$ cat config.mk
export PLATFORM = ihp-sg13g2
export DESIGN_NAME = memory_reader
export DESIGN_NICKNAME = d
export VERILOG_FILES = /design/src/rtl/memory_reader_pkg.sv /design/src/rtl/memory_reader_byte_select.sv /design/src/rtl/memory_reader.sv
export SDC_FILE = /design/constraint.sdc
export NUM_CORES = 1
export LEC_CHECK = 0
export BUFFER_PORTS_ARGS = -buffer_cell sg13g2_buf_2
export CELL_PAD_IN_SITES_DETAIL_PLACEMENT = 0
export CELL_PAD_IN_SITES_GLOBAL_PLACEMENT = 2
export CORE_MARGIN = 25
export CORE_UTILIZATION = 27
export DETAILED_ROUTE_END_ITERATION = 12
export GPL_TIMING_DRIVEN = 0
export PLACE_DENSITY = 0.86
export SYNTH_ARGS = -nofsm -noshare
export SYNTH_HDL_FRONTEND = slang
export SYNTH_SLANG_ARGS = --single-unit
$ cat constraint.sdc
create_clock -name clk -period 0.92 [get_ports clk]
set_input_delay 0.184 -clock clk [delete_from_list [all_inputs] [get_ports clk]]
set_output_delay 0.184 -clock clk [all_outputs]
set_load 0.01 [all_outputs]
$ cat src/rtl/memory_reader_pkg.sv
// Shared definitions for memory_reader: FSM state encoding and default bank geometry
// (the same constants the bank wrapper uses).
package memory_reader_pkg;

  typedef enum logic [1:0] {
    S_IDLE = 2'd0,
    S_LOAD = 2'd1,
    S_SEND = 2'd2,
    S_DONE = 2'd3
  } state_t;

  localparam int DEF_DEPTH  = 4;
  localparam int DEF_ADDR_W = 2;
  localparam int DEF_WIDTH  = 8;

endpackage

$ cat src/rtl/memory_reader_byte_select.sv
// Combinational DEPTH:1 byte mux from the flattened latch bank.
module memory_reader_byte_select
  import memory_reader_pkg::*;
#(
  parameter int DEPTH  = DEF_DEPTH,
  parameter int ADDR_W = DEF_ADDR_W,
  parameter int WIDTH  = DEF_WIDTH
) (
  input  logic [DEPTH*WIDTH-1:0] bank,
  input  logic [ADDR_W-1:0]      addr,
  output logic [WIDTH-1:0]       data
);

  always_comb begin
    data = '0;
    for (int i = 0; i < DEPTH; i++) begin
      if (addr == ADDR_W'(i)) data = bank[i*WIDTH +: WIDTH];
    end
  end

endmodule

$ cat src/rtl/memory_reader.sv
// Walks a run of consecutive bank addresses and streams each byte over valid/ready.
// Optional even-parity output rd_parity is enabled by defining MEMORY_READER_PARITY_EN.
//
// Output handshake: a byte transfers on a rising edge where rd_valid && rd_ready;
// once rd_valid is high, rd_data/rd_addr are held stable until that transfer.
module memory_reader
  import memory_reader_pkg::*;
#(
  parameter int DEPTH  = DEF_DEPTH,
  parameter int ADDR_W = DEF_ADDR_W,
  parameter int WIDTH  = DEF_WIDTH
) (
  input  logic                   clk,
  input  logic                   reset,
  input  logic                   start,
  input  logic [ADDR_W-1:0]      first_addr,
  input  logic [ADDR_W:0]        count,
  input  logic [DEPTH*WIDTH-1:0] bank,
  output logic [WIDTH-1:0]       rd_data,
  output logic [ADDR_W-1:0]      rd_addr,
  output logic                   rd_valid,
  input  logic                   rd_ready,
  output logic                   busy,
  output state_t                 dbg_state,
  output logic                   done
`ifdef MEMORY_READER_PARITY_EN
  ,
  output logic                   rd_parity
`endif
);

  localparam logic [ADDR_W:0] DEPTH_C = (ADDR_W+1)'(DEPTH);
  localparam logic [ADDR_W:0] ONE_C   = (ADDR_W+1)'(1);

  state_t              state, state_nxt;
  logic [ADDR_W-1:0]   addr;
  logic [ADDR_W:0]     remaining;
  logic [ADDR_W:0]     count_clamped;
  logic [WIDTH-1:0]    sel_byte;
  logic                xfer;

  memory_reader_byte_select #(
    .DEPTH  (DEPTH),
    .ADDR_W (ADDR_W),
    .WIDTH  (WIDTH)
  ) u_byte_select (
    .bank (bank),
    .addr (addr),
    .data (sel_byte)
  );

  assign count_clamped = (count > DEPTH_C) ? DEPTH_C : count;
  assign xfer          = rd_valid && rd_ready;
  assign busy          = (state != S_IDLE);
  assign done          = (state == S_DONE);
  assign dbg_state     = state;

  always_comb begin
    state_nxt = state;
    case (state)
      S_IDLE: if (start) state_nxt = (count_clamped == '0) ? S_DONE : S_LOAD;
      S_LOAD: state_nxt = S_SEND;
      S_SEND: if (xfer) state_nxt = (remaining == ONE_C) ? S_DONE : S_LOAD;
      S_DONE: state_nxt = S_IDLE;
      default: state_nxt = S_IDLE;
    endcase
  end

  always_ff @(posedge clk or posedge reset) begin
    if (reset) begin
      state     <= S_IDLE;
      addr      <= '0;
      remaining <= '0;
      rd_data   <= '0;
      rd_addr   <= '0;
      rd_valid  <= 1'b0;
`ifdef MEMORY_READER_PARITY_EN
      rd_parity <= 1'b0;
`endif
    end else begin
      state <= state_nxt;
      case (state)
        S_IDLE: begin
          if (start) begin
            addr      <= first_addr;
            remaining <= count_clamped;
          end
        end
        // Bank is sampled here, not at start, so updates between bytes are seen.
        S_LOAD: begin
          rd_data  <= sel_byte;
          rd_addr  <= addr;
          rd_valid <= 1'b1;
`ifdef MEMORY_READER_PARITY_EN
          rd_parity <= ^sel_byte;
`endif
        end
        S_SEND: begin
          if (xfer) begin
            rd_valid  <= 1'b0;
            remaining <= remaining - ONE_C;
            addr      <= addr + ADDR_W'(1);
          end
        end
        default: ;
      endcase
    end
  end

endmodule

### Yosys cells after proc, flatten, opt, wreduce, memory -nomap -nowiden

Index checks and enable logic that the tools add are counted.
Widths: inputs -> output; s select.

* add/subtract/negate cells: 2
* mux-type cells: 18
* reductions and logical operators: 10
* equal/unequal tests: 9
* order comparisons: 1

Operator list (count)
* $mux 8: 4
* $mux 2: 6
* $mux 3: 3
* $eq 2x2->1 const B: 4
* $pmux 2 s4: 1
* $pmux 3 s2: 1
* $reduce_bool 2->1: 3
* $eq 2x1->1 const B: 2
* $logic_not 2->1: 2
* $ne 2x2->1 const B: 2
* $pmux 2 s2: 1
* $reduce_and 2->1: 2
* $eq 3x1->1 const B: 1
* $gt 3x3->1 const B: 1
* $logic_not 3->1: 1
* $reduce_and 3->1: 1
* $sub 3x1->3 const B: 1
* $add 2x1->2 const B: 1
* $pmux 1 s2: 1
* $logic_and 1x1->1: 1
* $mux 1: 1

* bits in registers: 18
* bits of input ports: 41

### Depth between registers and ports, before layout

Gate-level depths: netlist (run 1).

* depth in word-level cells: 6
* depth in mapped cells: 4

### Modules after synthesis

Synthesis (run 1) repeated with hierarchy kept, for this count alone.

* cells, all modules: 88
* area total of the unflattened synthesis: 1955.8 µm²

Modules (own cells, without submodules)
* memory_reader: area each 1560.3 µm², cells each 78, times used 1
* memory_reader_byte_select: area each 395.5 µm², cells each 10, times used 1

### Worst setup path after synthesis (run 1)

No wires, ideal clock.

* path kind: reg-to-reg
* from: register state[1], in the netlist dbg_state[1]
* to: register remaining[2]
* buffers on the path: 0
* arrival time: 0.771 ns
* clock period less this slack: 0.897 ns
* data required time: 0.794 ns
* setup slack: 0.023 ns
* cell stages (with the launch flop): 5
* cells stage by stage: dfrbpq_1 nor2b_2 and2_2 a221oi_1 nor3_2

* cells in the longest elaborated chain, start to end: 3
* elaborated cells between the ends (all ways): 7
* classes of those cells: eq/ne (3); mux (1); reduce/logical (3)

RTL lines
* start, declared: RTL line memory_reader.sv:35 `state_t state, state_nxt;`
* start signal, assigned: RTL line memory_reader.sv:81 `state <= state_nxt;`
* $eq 2x2->1 or $logic_not 2->1 (tied branches): RTL line memory_reader.sv:82 `case (state)`
* $ne 2x2->1 (no line) or $reduce_bool 2->1 (tied branches)
* $reduce_and 3->1 (no line)
* end signal, assigned: RTL line memory_reader.sv:86 `remaining <= count_clamped;`
* end signal, assigned: RTL line memory_reader.sv:101 `remaining <= remaining - ONE_C;`
* end, declared: RTL line memory_reader.sv:37 `logic [ADDR_W:0] remaining;`

Parallel ways exist; a longest one is shown, timed or not.
A chain may end at the register's enable or synchronous reset.

### Worst setup path in the final report (run 1)

* from: register state[1], in the netlist dbg_state[1]
* to: register remaining[0]

Same word-level chain as after synthesis.

==> metrics.cfg, run 1 <==
[outcome]
status=completed

[logic_synthesis]
synthDistinctLibCells=24
synthMuxAreaShare_pct=25.4
yosysWarnings=1
synth_xor_area_share_pct=0
syn_inst=88
synth_compound_area_share_pct=10.0
synth_area_sq_um=1840
syn_nets=129
ys.flop_type=dfrbpq_1
synth-seq-cells=18
avgSynthCellArea_sq_um=20.9
synth_comb_area_leader=multiplexers
ys_seq_area_share_pct=47.8
synthSimpleGateAreaFrac_pct=12.9

[sta]
min_period_ns=0.875
max_freq_mhz=1140
tightest_slew_ns=0.234
relSlewSlack_pct=90.6
whs_ns=0.220
slew_viol_final=0
final-hold-violation-count=0
setup-violations-final=0
worst_slack_ns=0.0447
fin_crit_sh_pct=95.1
drv_fanout=0
rsz0062_at_grt=true
skew_ns=0.00264

[worst_hold_path]
hold_class=primary input to flip-flop

[run]
drv_cap=0

[setup_path]
crit_family=simple AND/OR/NAND/NOR gates
path_max_fanout=6
critical-path-slowest-cell=dfrbpq_2
startpoint_type=flip-flop
cp.buffers_inverters=1
critical_path.max_stage_delay_ns=0.20
path_class=flip-flop to flip-flop
worstPathArrival_ns=0.93
end_kind=flip-flop
cp.required_ns=0.98
path_cells=buf_8 -> nor2b_2 -> a22oi_1 -> or2_1 -> o21ai_1

[floorplanning]
rows=21
die_area_sq_um=17600
die_width_microns=133
coreArea_sq_um=6520
start_util_pct=28.3
die_h_microns=133
nWellTaps=0
ios=56

[finish]
area_growth_pct=41.2
diodes=0
design_area_sq_um=2600
final_cell_count_no_fill=164
layout.nets=205
fin_util_pct=40.0
final_common_cell=buf_2
final_cell_mix=59 x buf_2, 15 x dfrbpq_1, 9 x mux2_1
drive_gt1_share_pct=47.0

[drt]
vias_per_cell=5.90
post_drt_wl_per_cell_microns=32.5
drt-total-wl_mm=5.34
num_vias=967
drt_iter0_drc=67
drc=0
first_pass_iters=4
antenna_left=0

[clock_network]
cts_tree=done
cts_root_buf=buf_4
cts_sinks=18
cts_buffer_depth=2
ctsHoldBuffers=0
path_clk_slew_ns=0.04
clock_latency_ns=0.18
htreeDepth=2
cts_made_buffers=5

[grt]
gr-total-overflow=0
grt_max_degree=9
antenna_found_initial=0
grt.total_usage_pct=4.07
grt_pass1_wl_mm=7.68
grt_pass1_vias=1060

[power]
sw_frac_of_total_pct=15.2
power.density_nw_per_um2=616
internal_power_uw=1360
p_switching_uw=244
pwr-share-seq_pct=65.9
vdd_drop_max_mv=3.91
clkPwrFrac_pct=24.0
power_frac_comb_pct=10.1
leakage_uw=0.259

[placed_design]
gp_congestion=0.573
hpwl_mm=4.32
dpl_cell_area_sq_um=2390
dp.cells=149
post-place-ws_ns=-0.276
io_buffers=55

## final timing paths
check / startpoint / endpoint / slack (ns) / depth (start not counted)
min in group asynchronous: reset / rd_data[3]$_DFFE_PP0P_ / 0.27 / 2
max: dbg_state[1]$_DFFE_PP0P_ / remaining[0]$_DFFE_PP0P_ / 0.04 / 5
max in group asynchronous: reset / rd_data[5]$_DFFE_PP0P_ / 0.16 / 4
min reg2reg: rd_addr[0]$_DFFE_PP0P_ / rd_addr[0]$_DFFE_PP0P_ / 0.29 / 2
max reg2reg: dbg_state[1]$_DFFE_PP0P_ / remaining[0]$_DFFE_PP0P_ / 0.04 / 5
min: first_addr[0] / addr[0]$_DFFE_PP0P_ / 0.22 / 3
## metrics by stage
step                      power, uW  setup TNS [ns]
after floorplan                1130               0
after global placement         1210         -0.0427
after detailed placement       1220           -3.62
after CTS                      1610               0
after global routing           1660         -0.0883
final                          1600               0
## power groups by stage
| stage | Sequential [uW] | Clock, uW | Combinational (uW) |
|---|---|---|---|
| floorplan | 1070 | 0 | 62.5 |
| global placement | 1070 | 0 | 146 |
| detailed placement | 1070 | 0 | 153 |
| CTS | 1060 | 395 | 160 |
| global route | 1060 | 428 | 175 |
| finish | 1060 | 385 | 162 |
## synthesized netlist by cell type, drive strengths merged, types with 3 or more instances
| library cell | n | area (sq um) |
|---|---|---|
| nand2b | 3 | 27.2 |
| nand2 | 5 | 36.3 |
| nor2b | 3 | 30.8 |
| a21oi | 4 | 36.3 |
| buf | 3 | 32.7 |
| mux2 | 9 | 163 |
| nor2 | 5 | 39.9 |
| dfrbpq | 18 | 882 |
| and2 | 3 | 29.0 |
| o21ai | 8 | 72.6 |
| a22oi | 3 | 32.5 |
| inv | 7 | 38.1 |
| a221oi | 3 | 43.5 |
| mux4 | 8 | 305 |
## cell type report
type	instances	area [sq um]
plain buffers	3	41.7
clock buffers	5	72.6
clock inverters	2	10.9
fillers	412	3910
inverters	7	39.9
multi-input cells	60	891
flip-flops and latches	18	887
repair buffers	69	660
## worst min-delay path: stages
cell      delay, ns
buf_2          0.06
nor2_1         0.06
a221oi_1       0.07
## metal layers
| metal | vias up | track usage (%) | routed length [microns] |
|---|---|---|---|
| Metal1 | 500 | - | - |
| Metal2 | 448 | 10.1 | 2910 |
| Metal3 | 19 | 6.63 | 2320 |
| Metal4 | 0 | 0 | 101 |
| Metal5 | - | 0 | 0 |
## kinds of logic after synthesis
group,Yosys count
and+or+nand+nor,25
muxes,17
DFF,18
buffers and inverters,10
AOI/OAI and AO/OA,18
## state kept, by name, summed over array words and instances, names as in the netlist
register / flops
rd_data: 8
dbg_state: 2
rd_valid: 1
rd_addr: 2
remaining: 3
addr: 2
## repair_timing
item	CTS	global route
setup endpoints to repair	16	23
setup buffers	5	3
resized for setup	12	5
pin swaps	2	6
No activity file was read; power rests on OpenSTA's default activity.
==> run 2, diff against run 1 <==
CTS_BUF_LIST = sg13g2_buf_16   (was default)
==> run 2 against run 1 <==
Compared with the run above: sequential cell count unchanged; clock skew is 0.0016 ns lower; via count shrank 2.4%.
==> metrics.cfg, run 2 (synthesis gave the netlist of run 1 again) <==
[outcome]
status=completed

[setup_path]
end_kind=flip-flop
worstReg2RegEnd=rd_data[2]$_DFFE_PP0P_
path_max_fanout=8
path_class=flip-flop to flip-flop
worstPathArrival_ns=0.89
reg2reg_setup_slack_ns=0.04
r2r-start=addr[0]$_DFFE_PP0P_
cp.required_ns=0.93
startpoint_type=flip-flop
reg2regPathDepth=4

[drt]
drc=0
wl_metal3_mm=2.34
first_pass_iters=4
antenna_left=0
drt_iter0_drc=39
wl_metal4_microns=40
vias_per_cell=5.86
metal2_length_mm=2.90
post_drt_wl_per_cell_microns=32.8
drt-total-wl_mm=5.28
num_vias=944

[grt]
grt_pass1_vias=1056
grt.total_usage_pct=4.12
grt_pass1_wl_mm=7.65
gr-total-overflow=0
grt_max_degree=9
antenna_found_initial=0

[sta]
final.setup.tns_ns=0
slew_viol_final=0
setup-violations-final=0
max_freq_mhz=1140
skew_ns=0.00106
rsz0062_at_grt=true
final-hold-violation-count=0
tightest_slew_ns=0.235
relSlewSlack_pct=90.6
fin_crit_sh_pct=95.2
drv_fanout=0
min_period_ns=0.876

[floorplanning]
ios=56
coreArea_sq_um=6520
die_h_microns=133
rows=21
die_area_sq_um=17600
die_width_microns=133
nWellTaps=0
start_util_pct=28.3

[clock_network]
clock_latency_ns=0.13
cts_tree=done
ctsHoldBuffers=0
htreeDepth=2
cts_root_buf=buf_16
path_clk_slew_ns=0.02
cts_made_buffers=5
cts_buffer_depth=2
cts_sinks=18

[placed_design]
hpwl_mm=4.32
io_buffers=55
dp.cells=149
gp_congestion=0.573

[power]
internal_power_uw=1950
leakage_uw=0.256
p_switching_uw=330
sw_frac_of_total_pct=14.5
power.density_nw_per_um2=835
power_frac_comb_pct=7.0
pwr-share-seq_pct=46.6
clkPwrFrac_pct=46.5
vdd_drop_max_mv=3.53

[finish]
area_growth_pct=48.4
largest_reg_flops=8
final_common_cell=buf_2
final_cell_mix=59 x buf_2, 15 x dfrbpq_1, 9 x mux2_1
reg_top3=rd_data (8), remaining (3)
fill_cells=401
layout.nets=202
largest-register=rd_data
final_cell_count_no_fill=161
drive_gt1_share_pct=47.8
diodes=0

[worst_hold_path]
hold_class=primary input to flip-flop
hold_start=count[0]
holdPathEnd=dbg_state[1]$_DFFE_PP0P_
min_delay_path_depth=3

[run]
drv_cap=0

## run 2: cell count changes in the layout (fill, tap and decap cells not counted)
cell	delta
buf_1	-3
buf_16	+5
buf_4	-5
## run 2: area by class of cell
class,count,area [sq um],area share [%]
Timing Repair Buffer,66,639,23.3
Clock inverter,2,10.9,0.398
Clock buffer,5,227,8.29
Inverter,7,39.9,1.46
Buffer,3,41.7,1.53
Sequential cell,18,887,32.4
Multi-Input combinational cell,60,891,32.6
## run 2: repair_timing
item	4_1_cts	5_1_grt
endpoints found under the setup margin	16	23
resized for setup	10	7
pin swaps	0	8
endpoints found under the hold margin	0	0
setup buffers	3	2
## run 2: power groups by stage
stage / sequential (uW) / clock [uW] / combinational (uW)
finish: 1060 / 1060 / 159
global route: 1060 / 1100 / 172
CTS: 1060 / 1070 / 158
detailed placement: 1070 / 0 / 153
global placement: 1070 / 0 / 146
floorplan: 1070 / 0 / 62.5
## run 2: through the flow
step / power, uW / instance area [sq um] / utilization [%] / setup WS, ns / hold slack, ns
finish: 2280 / 2740 / 42.0 / 0.0438 / 0.275
global placement: 1210 / 2340 / 36.0 / -0.0324 / 0.274
floorplan: 1130 / 1840 / - / 0.0229 / 0.288
detailed placement: 1220 / 2390 / 36.6 / -0.276 / 0.278
global route: 2340 / 2740 / 42.0 / -0.0259 / 0.279
CTS: 2290 / 2690 / 41.3 / 0.00150 / 0.259
## run 2: worst max path at each step
stage	from	end	slack, ns	depth (start not counted)
6_report	addr[0]$_DFFE_PP0P_	rd_data[2]$_DFFE_PP0P_	0.04	4
5_1_grt	dbg_state[1]$_DFFE_PP0P_	remaining[0]$_DFFE_PP0P_	-0.03	5
4_1_cts	dbg_state[1]$_DFFE_PP0P_	remaining[2]$_DFFE_PP0P_	0.002	5
3_5_place_dp	addr[0]$_DFFE_PP0P_	rd_data[2]$_DFFE_PP0P_	-0.28	4
3_3_place_gp	dbg_state[1]$_DFFE_PP0P_	remaining[2]$_DFFE_PP0P_	-0.03	4
2_1_floorplan	dbg_state[1]$_DFFE_PP0P_	remaining[2]$_DFFE_PP0P_	0.02	4
## run 2: critical path, cell delays in order, from the launching register on
cell      delay [ns]
dfrbpq_2        0.22
buf_8           0.10
buf_8           0.09
mux4_1          0.23
mux2_1          0.12
## run 2: layer usage
layer / vias to the layer above / GRT usage [%] / share of wire (%)
Metal5: - / 0 / 0
Metal2: 436 / 10.2 / 55
Metal1: 498 / - / -
Metal4: 0 / 0 / 0.76
Metal3: 10 / 6.71 / 44
==> run 3, diff against run 2 <==
REMOVE_ABC_BUFFERS = 1   (was default)
==> run 3 against run 2 <==
Compared with the run above: fmax is 0.36% lower; first-iteration DRC count up 7.7%; worst setup slack got worse by 0.0031 ns; power about the same; sequential share of layout area up 0.32 points; hold slack about the same; non-clock buffer count is 2 higher; critical path depth is 2 higher; register-to-register slack hardly changed; sequential cell count stayed put; critical endpoint is now remaining[1]$_DFFE_PP0P_; highest routed layer unchanged.
==> metrics.cfg, run 3 (synthesis gave the netlist of run 1 again) <==
[sta]
max_freq_mhz=1140
relSlewSlack_pct=90.3
slew_viol_final=0
min_period_ns=0.879
tightest_slew_ns=0.243
setup-violations-final=0
fin_crit_sh_pct=95.6
skew_ns=0.00112
rsz0062_at_grt=true
final-hold-violation-count=0
drv_fanout=0
final.setup.tns_ns=0

[floorplanning]
die_width_microns=133
nWellTaps=0
die_h_microns=133
rows=21
coreArea_sq_um=6520
die_area_sq_um=17600
start_util_pct=28.3
ios=56

[clock_network]
cts_tree=done
cts_made_buffers=5
cts_root_buf=buf_16
cts_buffer_depth=2
cts_sinks=18
ctsHoldBuffers=0
path_clk_slew_ns=0.02
htreeDepth=2
clock_latency_ns=0.13

[drt]
antenna_left=0
metal2_length_mm=2.89
drc=0
wl_metal4_microns=33
drt_iter0_drc=42
first_pass_iters=4
dr.max_layer_used=Metal4
num_vias=907
drt-total-wl_mm=4.97
wl_metal3_mm=2.04
post_drt_wl_per_cell_microns=30.5
vias_per_cell=5.56

[finish]
final_common_cell=buf_2
diodes=0
fin_util_pct=41.5
largest_reg_flops=8
final_cell_count_no_fill=163
fill_cells=407
area_growth_pct=46.7
drive_gt1_share_pct=44.2
design_area_sq_um=2700
reg_top3=rd_data (8), remaining (3)
layout.nets=204
final_cell_mix=58 x buf_2, 16 x dfrbpq_1, 10 x buf_1
largest-register=rd_data

[power]
power_frac_comb_pct=6.7
clkPwrFrac_pct=46.9
sw_frac_of_total_pct=14.7
power_uw=2280
p_switching_uw=336
vdd_drop_max_mv=3.60
leakage_uw=0.256
power.density_nw_per_um2=845
internal_power_uw=1950
pwr-share-seq_pct=46.4

[outcome]
status=completed

[grt]
gr-total-overflow=0
antenna_found_initial=0
grt_pass1_wl_mm=7.19
grt.total_usage_pct=3.86
grt_pass1_vias=991
grt_max_degree=9

[placed_design]
hpwl_mm=4.14
dp.cells=147
dpl_cell_area_sq_um=2360
io_buffers=55
gp_congestion=0.527

[setup_path]
end_kind=flip-flop
worstPathArrival_ns=0.88
path_max_fanout=7
reg2reg_setup_slack_ns=0.04
path_class=flip-flop to flip-flop
startpoint_type=flip-flop
cp.required_ns=0.92

[run]
drv_cap=0

[worst_hold_path]
hold_class=primary input to flip-flop

-- run 3: cell count changes in the layout (fill, tap and decap cells not counted) --
cell      delta
inv_1        +1
buf_8        -3
dfrbpq_2     -1
buf_1        +5
dfrbpq_1     +1
buf_4        +1
inv_2        -1
buf_2        -1
-- run 3: worst paths after layout --
| kind | startpoint | end | cells past startpoint |
|---|---|---|---|
| min | count[0] | dbg_state[1]$_DFFE_PP0P_ | 3 |
| max reg2reg | dbg_state[1]$_DFFE_PP0P_ | remaining[1]$_DFFE_PP0P_ | 6 |
| max | dbg_state[1]$_DFFE_PP0P_ | remaining[1]$_DFFE_PP0P_ | 6 |
| min reg2reg | rd_addr[0]$_DFFE_PP0P_ | rd_addr[0]$_DFFE_PP0P_ | 2 |
| max in group asynchronous | reset | addr[1]$_DFFE_PP0P_ | 4 |
| min in group asynchronous | reset | rd_data[7]$_DFFE_PP0P_ | 2 |
-- run 3: timing repair --
action / 4_1_cts / 5_1_grt
pin swaps: 0 / 1
setup buffers: 2 / 7
gates resized for setup: 7 / 4
setup endpoints to repair: 24 / 12
cloned: 0 / 0
-- run 3: layout make-up --
type                            instances  area [sq um]  area share, %
Clock buffer                            5           227           8.39
Inverter                                7          38.1           1.41
Sequential cell                        18           885           32.8
Timing Repair Buffer                   71           651           24.1
Multi-Input combinational cell         60           891           33.0
Clock inverter                          2          10.9          0.403
-- run 3: power by group through the flow --
stage	clock [uW]	combinational (uW)	sequential (uW)
finish	1070	153	1060
floorplan	0	56.1	1080
CTS	1080	154	1060
global route	1110	166	1060
detailed placement	0	153	1070
global placement	0	138	1070
-- run 3: stage by stage --
stage                     hold slack (ns)  worst slack [ns]
after global placement              0.277            -0.114
after CTS                           0.268           0.00975
after floorplan                     0.288          -0.00465
after detailed placement            0.287            -0.200
final                               0.275            0.0406
after global routing                0.301           -0.0123
-- run 3: critical path, stage by stage, from the launching register on --
cell and delay, ns:
dfrbpq_2 0.19, buf_8 0.08, nor2b_2 0.13, buf_2 0.11, nand3b_1 0.10, o21ai_1 0.06, a22oi_1 0.09
-- run 3: metal layers --
layer,GRT usage (%),vias to the layer above
Metal1,-,499
Metal2,9.95,394
Metal3,5.94,14
Metal4,0,0
Metal5,0,-
